[src/rtl/uart_mmio_ctrl.sv]
// uart_mmio_ctrl: memory-mapped front end for a UART transmitter/receiver pair.
// CPU writes are queued in a TX FIFO and fed to the transmitter one byte per
// busy handshake. Received bytes land in an RX FIFO. Status, control and a
// level interrupt are exposed on a small four-word register window.
module uart_mmio_ctrl #(
  parameter int PAYLOAD_BITS = 8,
  parameter int TX_DEPTH     = 8,
  parameter int RX_DEPTH     = 8
) (
  input  logic                    clk,
  input  logic                    rst_n,
  input  logic [63:0]             bus_addr,
  input  logic [31:0]             bus_wdata,
  input  logic                    bus_wen,
  input  logic                    bus_ren,
  output logic [31:0]             bus_rdata,
  output logic [PAYLOAD_BITS-1:0] tx_data,
  output logic                    tx_en,
  input  logic                    tx_busy,
  input  logic [PAYLOAD_BITS-1:0] rx_data,
  input  logic                    rx_valid,
  input  logic                    rx_break,
  output logic                    irq
);

  localparam int TX_AW = $clog2(TX_DEPTH);
  localparam int TX_CW = TX_AW + 1;
  localparam int RX_AW = $clog2(RX_DEPTH);
  localparam int RX_CW = RX_AW + 1;
  localparam logic [TX_CW-1:0] TX_FULL_CNT = TX_CW'(TX_DEPTH);
  localparam logic [RX_CW-1:0] RX_FULL_CNT = RX_CW'(RX_DEPTH);

  localparam logic [1:0] REG_TXDATA = 2'd0;
  localparam logic [1:0] REG_RXDATA = 2'd1;
  localparam logic [1:0] REG_STATUS = 2'd2;
  localparam logic [1:0] REG_CTRL   = 2'd3;

  typedef enum logic [1:0] {
    S_IDLE      = 2'd0,
    S_LAUNCH    = 2'd1,
    S_WAIT_BUSY = 2'd2,
    S_WAIT_DONE = 2'd3
  } tx_state_t;

  tx_state_t state, state_nxt;

  // Only the word select is decoded; the upstream decoder qualifies the region.
  logic [1:0] reg_sel;
  logic       wr_acc;
  logic       rd_acc;
  logic       unused_bits;

  assign reg_sel     = bus_addr[3:2];
  assign wr_acc      = bus_wen;
  // A simultaneous write wins and the read side effect is suppressed.
  assign rd_acc      = bus_ren & ~bus_wen;
  assign unused_bits = ^{bus_addr[63:4], bus_addr[1:0], bus_wdata[31:8]};

  // TX FIFO
  logic [PAYLOAD_BITS-1:0] tx_mem [TX_DEPTH];
  logic [TX_AW-1:0]        tx_wptr, tx_rptr;
  logic [TX_CW-1:0]        tx_count;
  logic                    tx_full, tx_empty;
  logic                    tx_push, tx_push_ok, tx_pop;
  logic [PAYLOAD_BITS-1:0] tx_head;
  logic [PAYLOAD_BITS-1:0] tx_last;

  assign tx_full    = (tx_count == TX_FULL_CNT);
  assign tx_empty   = (tx_count == '0);
  assign tx_push    = wr_acc & (reg_sel == REG_TXDATA);
  assign tx_push_ok = tx_push & ~tx_full;
  // LAUNCH is only entered with a non-empty FIFO, so its pop is always legal.
  assign tx_pop     = (state == S_LAUNCH);
  assign tx_head    = tx_mem[tx_rptr];

  // RX FIFO
  logic [PAYLOAD_BITS-1:0] rx_mem [RX_DEPTH];
  logic [RX_AW-1:0]        rx_wptr, rx_rptr;
  logic [RX_CW-1:0]        rx_count;
  logic                    rx_full, rx_empty;
  logic                    rx_pop, rx_push_ok;
  logic [PAYLOAD_BITS-1:0] rx_head;

  assign rx_full    = (rx_count == RX_FULL_CNT);
  assign rx_empty   = (rx_count == '0);
  assign rx_pop     = rd_acc & (reg_sel == REG_RXDATA) & ~rx_empty;
  // A full FIFO still accepts a byte when the CPU frees a slot in the same cycle.
  assign rx_push_ok = rx_valid & (~rx_full | rx_pop);
  assign rx_head    = rx_mem[rx_rptr];

  // Control and sticky status
  logic rx_irq_en, tx_irq_en;
  logic rx_overrun, break_seen, tx_overflow;
  logic ctrl_wr, sticky_clr;

  assign ctrl_wr    = wr_acc & (reg_sel == REG_CTRL);
  assign sticky_clr = ctrl_wr & bus_wdata[4];

  // TX FIFO storage; payload is not reset, only the pointers are.
  always_ff @(posedge clk) begin
    if (tx_push_ok) tx_mem[tx_wptr] <= bus_wdata[PAYLOAD_BITS-1:0];
  end

  // TX FIFO pointers and occupancy; simultaneous push and pop leave count unchanged.
  always_ff @(posedge clk) begin
    if (!rst_n) begin
      tx_wptr  <= '0;
      tx_rptr  <= '0;
      tx_count <= '0;
    end else begin
      if (tx_push_ok) tx_wptr <= tx_wptr + 1'b1;
      if (tx_pop)     tx_rptr <= tx_rptr + 1'b1;
      tx_count <= tx_count + TX_CW'(tx_push_ok) - TX_CW'(tx_pop);
    end
  end

  // RX FIFO storage
  always_ff @(posedge clk) begin
    if (rx_push_ok) rx_mem[rx_wptr] <= rx_data;
  end

  // RX FIFO pointers and occupancy
  always_ff @(posedge clk) begin
    if (!rst_n) begin
      rx_wptr  <= '0;
      rx_rptr  <= '0;
      rx_count <= '0;
    end else begin
      if (rx_push_ok) rx_wptr <= rx_wptr + 1'b1;
      if (rx_pop)     rx_rptr <= rx_rptr + 1'b1;
      rx_count <= rx_count + RX_CW'(rx_push_ok) - RX_CW'(rx_pop);
    end
  end

  // Interrupt enables, written through CTRL
  always_ff @(posedge clk) begin
    if (!rst_n) begin
      rx_irq_en <= 1'b0;
      tx_irq_en <= 1'b0;
    end else if (ctrl_wr) begin
      rx_irq_en <= bus_wdata[0];
      tx_irq_en <= bus_wdata[1];
    end
  end

  // Sticky error flags; a new event in the clearing cycle is kept.
  always_ff @(posedge clk) begin
    if (!rst_n) begin
      rx_overrun  <= 1'b0;
      break_seen  <= 1'b0;
      tx_overflow <= 1'b0;
    end else begin
      if (sticky_clr) begin
        rx_overrun  <= 1'b0;
        break_seen  <= 1'b0;
        tx_overflow <= 1'b0;
      end
      if (tx_push & tx_full)              tx_overflow <= 1'b1;
      if (rx_valid & rx_full & ~rx_pop)   rx_overrun  <= 1'b1;
      if (rx_break)                       break_seen  <= 1'b1;
    end
  end

  // Level interrupt, registered from the current FIFO state
  always_ff @(posedge clk) begin
    if (!rst_n) irq <= 1'b0;
    else        irq <= (rx_irq_en & ~rx_empty) | (tx_irq_en & tx_empty);
  end

  // TX sequencer state register
  always_ff @(posedge clk) begin
    if (!rst_n) state <= S_IDLE;
    else        state <= state_nxt;
  end

  // TX sequencer next state: launch, then see busy rise and fall before the next byte
  always_comb begin
    state_nxt = state;
    unique case (state)
      S_IDLE:      if (!tx_empty && !tx_busy) state_nxt = S_LAUNCH;
      S_LAUNCH:    state_nxt = S_WAIT_BUSY;
      S_WAIT_BUSY: if (tx_busy)  state_nxt = S_WAIT_DONE;
      S_WAIT_DONE: if (!tx_busy) state_nxt = S_IDLE;
      default:     state_nxt = S_IDLE;
    endcase
  end

  // Last launched byte, held on tx_data between launches
  always_ff @(posedge clk) begin
    if (!rst_n)         tx_last <= '0;
    else if (tx_pop)    tx_last <= tx_head;
  end

  // TX sequencer outputs
  always_comb begin
    tx_en   = 1'b0;
    tx_data = tx_last;
    if (state == S_LAUNCH) begin
      tx_en   = 1'b1;
      tx_data = tx_head;
    end
  end

  // Combinational read mux; zero whenever no read is in effect
  always_comb begin
    bus_rdata = '0;
    if (rd_acc) begin
      unique case (reg_sel)
        REG_TXDATA: bus_rdata = '0;
        REG_RXDATA: bus_rdata = rx_empty ? 32'd0 : 32'(rx_head);
        REG_STATUS: bus_rdata = {16'd0, 4'(rx_count), 4'(tx_count), 1'b0,
                                 tx_overflow, break_seen, rx_overrun,
                                 rx_full, rx_empty, tx_empty, tx_full};
        REG_CTRL:   bus_rdata = {30'd0, tx_irq_en, rx_irq_en};
        default:    bus_rdata = '0;
      endcase
    end
  end

endmodule

[config.mk]
export PLATFORM = ihp-sg13g2
export DESIGN_NAME = uart_mmio_ctrl
export DESIGN_NICKNAME = d
export VERILOG_FILES = /design/src/rtl/uart_mmio_ctrl.sv
export SDC_FILE = /design/constraint.sdc
export NUM_CORES = 1
export LEC_CHECK = 0
export BUFFER_PORTS_ARGS = -buffer_cell sg13g2_buf_2
export CAP_MARGIN = 20
export CORE_ASPECT_RATIO = 0.75
export CORE_MARGIN = 20
export CORE_UTILIZATION = 60
export CTS_CLUSTER_DIAMETER = 40
export DETAILED_ROUTE_END_ITERATION = 8
export PLACE_DENSITY = 0.91
export SYNTH_ARGS = -nofsm -noshare
export SYNTH_HDL_FRONTEND = slang
export SYNTH_SLANG_ARGS = --single-unit
[constraint.sdc]
create_clock -name clk -period 3.29 [get_ports clk]
set_input_delay 0.1645 -clock clk [delete_from_list [all_inputs] [get_ports clk]]
set_output_delay 0.1645 -clock clk [all_outputs]
set_load 0.02 [all_outputs]
=== Yosys cells after proc, flatten, opt, wreduce, memory -nomap -nowiden ===
Memory sizes are Yosys's and may differ from the RTL's. A register that Yosys moved wholly into a read port is not among the register bits.
Index checks and enable logic that the tools add are counted.

* Memories kept: 2
* Bits in latches: 0
* Bits in writable memories: 128
* Word-level logic and storage cells: 87
* Input bits: 111
* Bits in registers: 36
* ROM bits: 0

* Bitwise operators: 20
* Multiply operators: 0
* Mux-type cells: 21
* Order comparisons: 0
* Reduce and logical (&&, ||, !) cells: 11
* Equal/unequal tests: 11
* Div/mod/pow operators: 0
* $add $sub $neg: 8
* Shifts and indexed selects: 0

{| class="wikitable"
|+ Memories
! memory !! depth !! width !! rd ports !! clocked after memory_dff !! write ports !! line !! RTL
|-
| rx_mem || 8 || 8 || 1 || 1 || 1 || 77 || <nowiki>logic [PAYLOAD_BITS-1:0] rx_mem [RX_DEPTH];</nowiki>
|-
| tx_mem || 8 || 8 || 1 || 1 || 1 || 60 || <nowiki>logic [PAYLOAD_BITS-1:0] tx_mem [TX_DEPTH];</nowiki>
|}

{| class="wikitable"
|+ Operator list
! cell !! number
|-
| case mux 32 bit (4 select lines) || 1
|-
| two-way mux 32 bit || 1
|-
| two-way mux 8 bit || 2
|-
| AND 1 bit || 13
|-
| adder 3 x 1 -> 3 bit (second input constant) || 4
|-
| two-way mux 3 bit || 4
|-
| two-way mux 1 bit || 9
|-
| adder 4 x 1 -> 4 bit || 2
|-
| == test 2 bit (second input constant) || 4
|-
| == test 4 bit (second input constant) || 2
|-
| logical NOT 4 bit || 2
|-
| case mux 2 bit (4 select lines) || 1
|-
| subtractor 4 x 1 -> 4 bit || 2
|-
| two-way mux 2 bit || 3
|-
| inequality test 2 bit (second input constant) || 3
|-
| nonzero test 2 bit || 3
|-
| NOT 1 bit || 5
|-
| == test 2 x 1 -> 1 bit (second input constant) || 2
|-
| logical NOT 2 bit || 2
|-
| AND reduction 3 bit || 1
|-
| logical NOT 1 bit || 2
|-
| bitwise OR 1 bit || 2
|-
| logical AND 1 bit || 1
|}

=== Depth between registers and ports, before layout ===
Gate-level depths: netlist (run 1).

* Depth in word-level cells: 8
* Gate-level depth with buffers: 9
* Depth with buffers taken out: 6

=== Worst setup path before layout (run 1) ===
No wires, ideal clock.

* Path kind: register to register
* From: register with a tool-made name
* To: register tx_last[3]
* Cell stages (with the launch flop): 7
* Library setup time: 118 ps
* Clock period less this slack: 1262 ps
* Slack: 2028 ps
* Arrival time: 1144 ps
* Data required time: 3172 ps
* Path through: dfrbpq_1 > buf_2 > buf_4 > mux4_1 > nor2_1 > nor3_1 > and2_1

{| class="wikitable"
|+ RTL lines
! item !! line !! RTL
|-
| to (signal assigned) || 191 || <nowiki>else if (tx_pop) tx_last <= tx_head;</nowiki>
|-
| to (decl) || 66 || <nowiki>logic [PAYLOAD_BITS-1:0] tx_last;</nowiki>
|}

=== Worst setup path in the final report (run 1) ===
* From: register rx_count[1]
* To: output bus_rdata[2]

* Cells in the longest elaborated chain, start to end: 4

{| class="wikitable"
|+ RTL lines
! item !! line !! RTL
|-
| from (decl) || 79 || <nowiki>logic [RX_CW-1:0] rx_count;</nowiki>
|-
| from (signal assigned) || 131 || <nowiki>rx_count <= rx_count + RX_CW'(rx_push_ok) - RX_CW'(rx_pop);</nowiki>
|-
| logical NOT 4 bit * || 85 || <nowiki>assign rx_empty = (rx_count == '0);</nowiki>
|-
| two-way mux 8 bit || 210 || <nowiki>REG_RXDATA: bus_rdata = rx_empty ? 32'd0 : 32'(rx_head);</nowiki>
|-
| case mux 32 bit (4 select lines) * || 208 || <nowiki>unique case (reg_sel)</nowiki>
|-
| two-way mux 32 bit * || 207 || <nowiki>if (rd_acc) begin</nowiki>
|-
| to (decl) || 16 || <nowiki>output logic [31:0] bus_rdata,</nowiki>
|}

Every way passes the cells marked *; elsewhere a longest branch is shown, timed or not. The select of a mux whose other input is x is not followed.

==> results.py, run 1 <==
metrics = {
    "clock_network": {
        "cts_buffer_depth": 3,
        "cts.reportedPaths.clkPinSlew_ns": 0.03,
        "post_cts_resized": 0,
        "cts_tree": "done",
        "htreeDepth": 5,
        "clkSinkCount": 170,
        "clk_latency_ns": 0.37,
        "cts_root_buf": "buf_8",
        "cts_buffers": 49,
    },
    "drt": {
        "drt-pass1-iter-count": 4,
        "route.detailed.drc": 0,
        "first_iter_violations": 271,
        "vias": 5257,
        "wl_um": 25900,
        "ant_nets": 0,
        "wire_per_inst_um": 28.8,
        "vias_per_cell": 5.85,
    },
    "sta": {
        "skew_ns": 0.00826,
        "setup_ws_ns": 1.34,
        "slew_viol_final": 0,
        "min_period_over_period": 0.594,
        "period_needed_ns": 1.95,
        "hold_violations": 0,
        "drv_fanout": 1,
        "setup_violations": 0,
        "rsz0062_at_grt": "false",
        "fmax_mhz": 512,
        "fin_setup_tns_ns": 0,
        "worstMarginPinSlew_ns": 0.894,
        "hold-worst-slack_ns": 0.0489,
        "slew_headroom": 0.643,
    },
    "die": {
        "dieArea_um2": 39100,
        "rows": 35,
        "taps": 0,
        "start_util": 0.620,
        "ioPinCount": 153,
        "fp.coreArea_um2": 24000,
        "dieHeight_um": 176,
        "die_x_um": 222,
    },
    "grt": {
        "grt_usage": 0.0905,
        "busiest_layer": "Metal2",
        "grt_pass1_vias": 5560,
        "grt_max_degree": 17,
        "use_metal4": 0.00430,
        "grt_pass1_wl_um": 40300,
        "antenna_found_initial": 0,
        "gr-usage-metal3": 0.146,
        "globalRoute.totalOverflow": 0,
        "grt.metal2_usage": 0.220,
    },
    "finish": {
        "final_cell_mix": "dfrbpq_1, tiehi, mux2_1, buf_2, and2_1",
        "seq_area_um2": 8330,
        "fin_area_um2": 17800,
        "multi_input_area_um2": 5770,
        "num_antenna_cells": 0,
        "num-nets-final": 1001,
        "finalNonFillerCells": 898,
        "drive_gt1_frac": 0.116,
        "area_growth_pct": 19.4,
        "num-fill-cells": 924,
        "final_util": 0.740,
    },
    "synth": {
        "synth-seq-area-share": 0.560,
        "synth-warning-count": 1,
        "synth-seq-cells": 170,
        "synth_top_area_frac": 0.560,
        "synth.distinct_cells": 33,
        "synth_area_um2": 14900,
        "syn_avg_cell_area_um2": 22.8,
        "syn_inst": 653,
        "yosysTopAreaCell": "dfrbpq_1",
        "synthFlopType": "dfrbpq_1",
        "synthTopCellsByArea": "dfrbpq_1, mux2_1, mux4_1, and2_1, buf_1",
    },
    "pwr": {
        "power.density_nw_per_um2": 339,
        "peakVddDrop_mv": 7.39,
        "power.total_mw": 6.03,
        "power_leakage_nw": 524,
    },
    "setup_path": {
        "r2r.worst_path.cells": 5,
        "arrival_ns": 1.79,
        "endpoint_kind": "primary output",
        "crit_fanout": 8,
        "cp.required_ns": 3.13,
        "crit_type": "reg2out",
        "worstSetupStartpointType": "flop",
    },
    "run_status": {
        "outcome": "finished, violations left",
        "violations": "fanout limit",
    },
    "place": {
        "post-place-ws_ns": 1.31,
        "gp_congestion": 0.482,
        "place.detailed.hpwl_um": 17900,
        "dp_cells": 835,
        "portBuffers": 50,
        "placed_area_um2": 16100,
    },
    "worst_hold_path": {
        "hp-class": "in2reg",
        "whs_path_depth": 2,
    },
    "flow_run": {
        "cap_violations": 0,
    },
}
-- cells in the mapped netlist, types with 3 or more instances --
cell type  number
a21oi_1        11
a21oi_2         3
a22oi_1         8
and2_1         43
buf_1          52
buf_2          14
buf_4          10
buf_8           3
dfrbpq_1      170
inv_1           8
mux2_1        141
mux4_1         29
nand2_1        23
nand2b_1        7
nand3_1         7
nand4_1         7
nor2_1         40
nor2b_1        12
nor3_1         17
nor4_1          4
o21ai_1        12
or3_1           3
xnor2_1        15
xor2_1          3
-- worst max-delay path: stages, from the launching register on --
cell	delay [ns]
dfrbpq_1	0.25
or4_1	0.20
nand4_1	0.20
buf_1	0.25
nor2_1	0.17
a22oi_1	0.13
o21ai_1	0.08
buf_2	0.14
-- per-layer routing --
layer,part of all wire,wire length [um]
Metal3,0.44,11500
Metal4,0.039,1010
Metal2,0.52,13400
Metal5,0.00050,13
-- path summary, 6_finish.rpt --
check                            startpoint            to  slack, ns
worst max register to register  tx_count[0]  tx_mem[6][3]       1.43
worst max-delay path            rx_count[1]  bus_rdata[2]       1.34
worst min-delay path             rx_data[3]  rx_mem[2][3]       0.05
worst min register to register   break_seen    break_seen       0.30
-- power by group --
part           internal, mW  total (mW)  switching [mW]
Combinational         0.315       0.609           0.294
Clock                  1.45        2.13           0.677
Sequential             3.18        3.29           0.112
Total                  4.94        6.03            1.08
-- cell type report --
class | count | area share
Timing Repair Buffer | 81 | 0.0402
Sequential cell | 170 | 0.469
Inverter | 8 | 0.00245
Clock inverter | 10 | 0.00306
Multi-Input combinational cell | 394 | 0.325
Tie cell | 186 | 0.0760
Clock buffer | 49 | 0.0847
-- registers in the layout, summed over array words and instances, names as in the netlist, 3 cells and up, named ones only --
signal,count
rx_count,4
rx_mem,64
rx_rptr,3
rx_wptr,3
tx_count,4
tx_last,8
tx_mem,64
tx_rptr,3
tx_wptr,3
-- cells by family (layout without fill, tap and decap cells) --
family	Yosys count	count (layout)	share of synthesized area
buffers and inverters	87	148	0.0514
AO/OA/AOI/OAI	34	34	0.0228
flip-flops	170	170	0.560
AND/OR/NAND/NOR	172	172	0.101
multiplexers	170	170	0.246
other	2	186	0.000976
XOR/XNOR	18	18	0.0176
-- what timing repair did --
item                      4_1_cts  5_1_grt
hold endpoints to repair        4        0
hold buffers                    4        0
setup buffers                   0        0
(Power assumes the default switching activity.)
==> run 2, diff against run 1 <==
Settings changed: CORE_UTILIZATION 60 to 56, PLACE_DENSITY 0.91 to 0.86.
Clock period 3.29 ns to 2 ns, I/O delays scaled along.
==> results.py, run 2 (synthesized netlist as in run 1, its figures left out) <==
metrics = {
    "flow_run": {
        "cap_violations": 0,
    },
    "finish": {
        "reg_top3": "rx_mem x64, tx_mem x64, tx_last x8",
        "drive_gt1_frac": 0.124,
        "num_antenna_cells": 0,
        "final_cell_mix": "dfrbpq_1, tiehi, mux2_1, buf_2, and2_1",
        "num-nets-final": 1030,
        "area_growth_pct": 22.0,
    },
    "setup_path": {
        "crit_type": "reg2out",
        "crit_fanout": 8,
        "endpoint_kind": "primary output",
        "arrival_ns": 1.72,
        "cp.required_ns": 1.90,
        "r2r_slack_ns": 0.21,
        "worstSetupStartpointType": "flop",
    },
    "grt": {
        "grt_pass1_wl_um": 39100,
        "grt_max_degree": 17,
        "grt_usage": 0.0828,
        "grt_pass1_vias": 5569,
        "antenna_found_initial": 0,
        "globalRoute.totalOverflow": 0,
    },
    "die": {
        "start_util": 0.582,
        "dieArea_um2": 41300,
        "taps": 0,
        "ioPinCount": 153,
        "fp.coreArea_um2": 25500,
        "rows": 36,
        "dieHeight_um": 181,
        "die_x_um": 228,
    },
    "sta": {
        "hold-worst-slack_ns": 0.0923,
        "fmax_mhz": 550,
        "drv_fanout": 1,
        "skew_ns": 0.00917,
        "slew_headroom": 0.666,
        "min_period_over_period": 0.909,
        "period_needed_ns": 1.82,
        "hold_violations": 0,
        "fin_setup_tns_ns": 0,
        "rsz0062_at_grt": "false",
        "worstMarginPinSlew_ns": 0.838,
        "setup_violations": 0,
        "slew_viol_final": 0,
    },
    "drt": {
        "ant_nets": 0,
        "vias": 5187,
        "first_iter_violations": 254,
        "wl_um": 25400,
        "wire_per_inst_um": 27.4,
        "drt-pass1-iter-count": 5,
        "route.detailed.drc": 0,
        "vias_per_cell": 5.60,
    },
    "clock_network": {
        "clk_latency_ns": 0.37,
        "clkSinkCount": 170,
        "cts_buffer_depth": 3,
        "cts_tree": "done",
        "cts.reportedPaths.clkPinSlew_ns": 0.03,
        "htreeDepth": 5,
        "cts_buffers": 49,
        "post_cts_resized": 0,
        "cts_root_buf": "buf_8",
    },
    "pwr": {
        "peakVddDrop_mv": 6.15,
        "p_switching_mw": 1.78,
        "power.density_nw_per_um2": 547,
        "power_leakage_nw": 594,
        "netSwitchingFraction": 0.179,
        "pwr-share-clk": 0.353,
        "p_seq_frac": 0.545,
        "power.total_mw": 9.93,
        "p_int_mw": 8.15,
        "combPwrFrac": 0.102,
    },
    "run_status": {
        "violations": "fanout limit",
        "outcome": "finished, violations left",
    },
    "place": {
        "gp_congestion": 0.481,
        "place.detailed.hpwl_um": 17800,
        "portBuffers": 50,
    },
    "worst_hold_path": {
        "hp-class": "in2reg",
    },
}
run 2: cell count changes in the layout (fill, tap and decap cells not counted):
cell	before	now
dlygate4sd3_1	4	19
buf_1	27	30
buf_4	0	2
buf_2	50	59
run 2: power groups by stage:
stage               logic (mW)  registers (mW)  clock network (mW)
finish                    1.01            5.41                3.51
global route              1.11            5.45                3.67
CTS                       1.01            5.41                3.52
detailed placement       0.971            5.45                   0
global placement         0.952            5.43                   0
floorplan                0.793            5.37                   0
run 2: area by class of cell:
class,instances,area [um^2]
clock buffers,49,1500
clock inverters,10,54.4
fillers,1079,7400
inverters,8,43.5
multi-input cells,394,5770
flip-flops and latches,170,8330
tie cells,186,1350
repair buffers,110,1090
run 2: what timing repair did:
item                                    in CTS  in global routing
hold endpoints to repair                   112                  0
endpoints found under the setup margin       2                  3
pin swaps                                    1                  1
setup buffers                                0                  1
hold buffers                                19                  0
run 2: final timing paths:
kind                start           end  depth (start not counted)
max              state[1]    tx_data[1]                          7
min               bus_wen   tx_overflow                          4
max reg2reg   tx_count[0]  tx_mem[6][3]                          5
min reg2reg  rx_mem[0][0]  rx_mem[0][0]                          1
run 2: metrics by stage:
stage	cell area (um^2)	cells	utilization	setup WS, ns
after floorplan	16200	837	-	0.738
after global placement	16300	848	0.637	0.244
after detailed placement	16300	848	0.637	0.201
after CTS	18100	926	0.710	0.0127
after global routing	18100	927	0.710	0.0356
final	18100	927	0.710	0.182
run 2: worst max-delay path, stage by stage (launching register included):
cell      delay [ns]
dfrbpq_1        0.21
nand2b_1        0.20
inv_1           0.20
buf_1           0.19
buf_1           0.17
nor2_1          0.07
nor3_1          0.16
buf_2           0.15
run 2: layer usage:
metal,GRT usage,up-vias,share of wire,routed length (um)
Metal1,-,2772,-,-
Metal2,0.196,2333,0.52,13200
Metal3,0.139,79,0.46,11700
Metal4,0.00158,3,0.020,499
Metal5,0,-,0.0022,57
==> run 3, diff against run 2 <==
Settings changed: CELL_PAD_IN_SITES_DETAIL_PLACEMENT set to 0, CELL_PAD_IN_SITES_GLOBAL_PLACEMENT set to 1, CORE_MARGIN 20 to unset, CORE_UTILIZATION 56 to 47, SETUP_SLACK_MARGIN set to 0.5.
==> results.py, run 3 (synthesized netlist as in run 1, its figures left out) <==
metrics = {
    "setup_path": {
        "setup.worst_path.start": "rx_count[1]",
        "cp_cell_sequence": "or4_1 > buf_1 > and4_2 > and2_2 > a22oi_1 > o21ai_1 > buf_2",
        "crit_fanout": 4,
        "critPathTopFamily": "simple AND/OR/NAND/NOR gates",
        "arrival_ns": 1.50,
        "crit_type": "reg2out",
        "r2r.worst_path.cells": 7,
        "slowest_stage": "or4_1",
        "r2r_slack_ns": 0.60,
        "timing.rr.start": "tx_count[2]",
        "crit_buf_inv": 2,
        "r2r_end": "tx_mem[3][3]",
        "endpoint_kind": "primary output",
        "cp.required_ns": 1.90,
        "worstSetupStartpointType": "flop",
        "crit_path_max_incr_delay_ns": 0.26,
    },
    "sta": {
        "drv_fanout": 1,
        "hold-worst-slack_ns": 0.0750,
        "rsz0062_at_grt": "true",
        "min_period_over_period": 0.798,
        "fin_setup_tns_ns": 0,
        "slew_viol_final": 0,
        "setup_violations": 0,
        "worstMarginPinSlew_ns": 0.353,
        "skew_ns": 0.0113,
        "fmax_mhz": 627,
        "period_needed_ns": 1.60,
        "slew_headroom": 0.859,
        "hold_violations": 0,
        "setup_ws_ns": 0.404,
    },
    "pwr": {
        "peakVddDrop_mv": 10.0,
        "power_leakage_nw": 904,
        "power.density_nw_per_um2": 533,
    },
    "drt": {
        "vias_per_cell": 5.37,
        "vias": 5175,
        "ant_nets": 0,
        "route.detailed.drc": 0,
        "dr_wl_metal3_um": 12100,
        "metal2_length_um": 13300,
        "route.metal4.wl_um": 192,
        "wire_per_inst_um": 26.6,
        "first_iter_violations": 233,
        "wl_um": 25600,
        "drt-pass1-iter-count": 4,
    },
    "place": {
        "gp_congestion": 0.494,
        "placed_area_um2": 16200,
        "place.detailed.hpwl_um": 17400,
        "post-place-ws_ns": 0.240,
        "portBuffers": 50,
    },
    "grt": {
        "grt_pass1_vias": 5686,
        "grt_usage": 0.0757,
        "antenna_found_initial": 0,
        "grt_max_degree": 17,
        "globalRoute.totalOverflow": 0,
        "grt_pass1_wl_um": 39500,
    },
    "finish": {
        "num_antenna_cells": 0,
        "final_common_cell": "tiehi",
        "num-nets-final": 1066,
        "area_growth_pct": 26.3,
        "drive_gt1_frac": 0.171,
        "reg_top3": "rx_mem x64, tx_mem x64, tx_last x8",
        "final_cell_mix": "tiehi, dfrbpq_1, mux2_1, buf_2, buf_1",
        "fin_area_um2": 18800,
        "num-fill-cells": 1490,
    },
    "clock_network": {
        "clkSinkCount": 170,
        "cts_buffers": 49,
        "htreeDepth": 5,
        "cts_buffer_depth": 3,
        "cts.reportedPaths.clkPinSlew_ns": 0.03,
        "cts_tree": "done",
        "cts_root_buf": "buf_8",
        "clk_latency_ns": 0.37,
    },
    "die": {
        "taps": 0,
        "ioPinCount": 153,
        "dieArea_um2": 45400,
        "fp.coreArea_um2": 31000,
        "start_util": 0.480,
        "rows": 40,
        "dieHeight_um": 189,
        "die_x_um": 240,
    },
    "run_status": {
        "outcome": "finished, violations left",
        "violations": "fanout limit",
    },
    "worst_hold_path": {
        "whs_path_depth": 4,
        "holdCritStartpoint": "bus_wdata[4]",
        "holdPathEnd": "rx_overrun",
        "hp-class": "in2reg",
    },
    "flow_run": {
        "cap_violations": 0,
    },
}
run 3: worst min-delay path, delay by kind of cell:
| kind | cells | cell delay, ns |
|---|---|---|
| buffers and inverters | 1 | 0.07 |
| AND/OR/NAND/NOR | 2 | 0.14 |
| AO/OA/AOI/OAI | 1 | 0.07 |
run 3: stage by stage:
step	power [mW]	util	cells
CTS	10.0	0.597	947
finish	10.0	0.606	963
detailed placement	6.42	0.524	848
global placement	6.40	0.524	848
global route	10.4	0.606	963
floorplan	6.16	-	837
run 3: how the worst max path moves through the flow:
stage	end	slack [ns]	depth (start not counted)
3_5_place_dp	tx_mem[6][5]	0.24	5
3_3_place_gp	tx_mem[5][1]	0.24	5
2_1_floorplan	tx_last[3]	0.74	6
5_1_grt	bus_rdata[3]	0.33	7
4_1_cts	bus_rdata[3]	0.41	7
6_report	bus_rdata[3]	0.40	7
run 3: report_power, final:
group	internal [mW]	switching, mW	total, mW
sequential	5.23	0.167	5.40
clock	2.39	1.13	3.52
combinational	0.596	0.509	1.10
run 3: final cells by class:
| type | count | area, um^2 | area share |
|---|---|---|---|
| sequential | 170 | 8340 | 0.444 |
| multi-input combinational | 394 | 5880 | 0.313 |
| clock inverter | 10 | 54.4 | 0.00290 |
| clock buffer | 49 | 1500 | 0.0801 |
| timing repair buffer | 146 | 1600 | 0.0853 |
| tie | 186 | 1350 | 0.0719 |
| inverter | 8 | 49.0 | 0.00261 |
run 3: what timing repair did:
item / CTS / global route
pin swaps: 13 / 8
setup endpoints to repair: 111 / 56
setup buffers: 21 / 16
endpoints found under the hold margin: 112 / 0
gates resized for setup: 42 / 24
hold buffers: 19 / 0
run 3: layer usage:
metal   track usage  share of wire  vias up
Metal5            0              0        -
Metal4            0         0.0075        0
Metal3        0.133           0.47       45
Metal1            -              -     2845
Metal2        0.173           0.52     2285
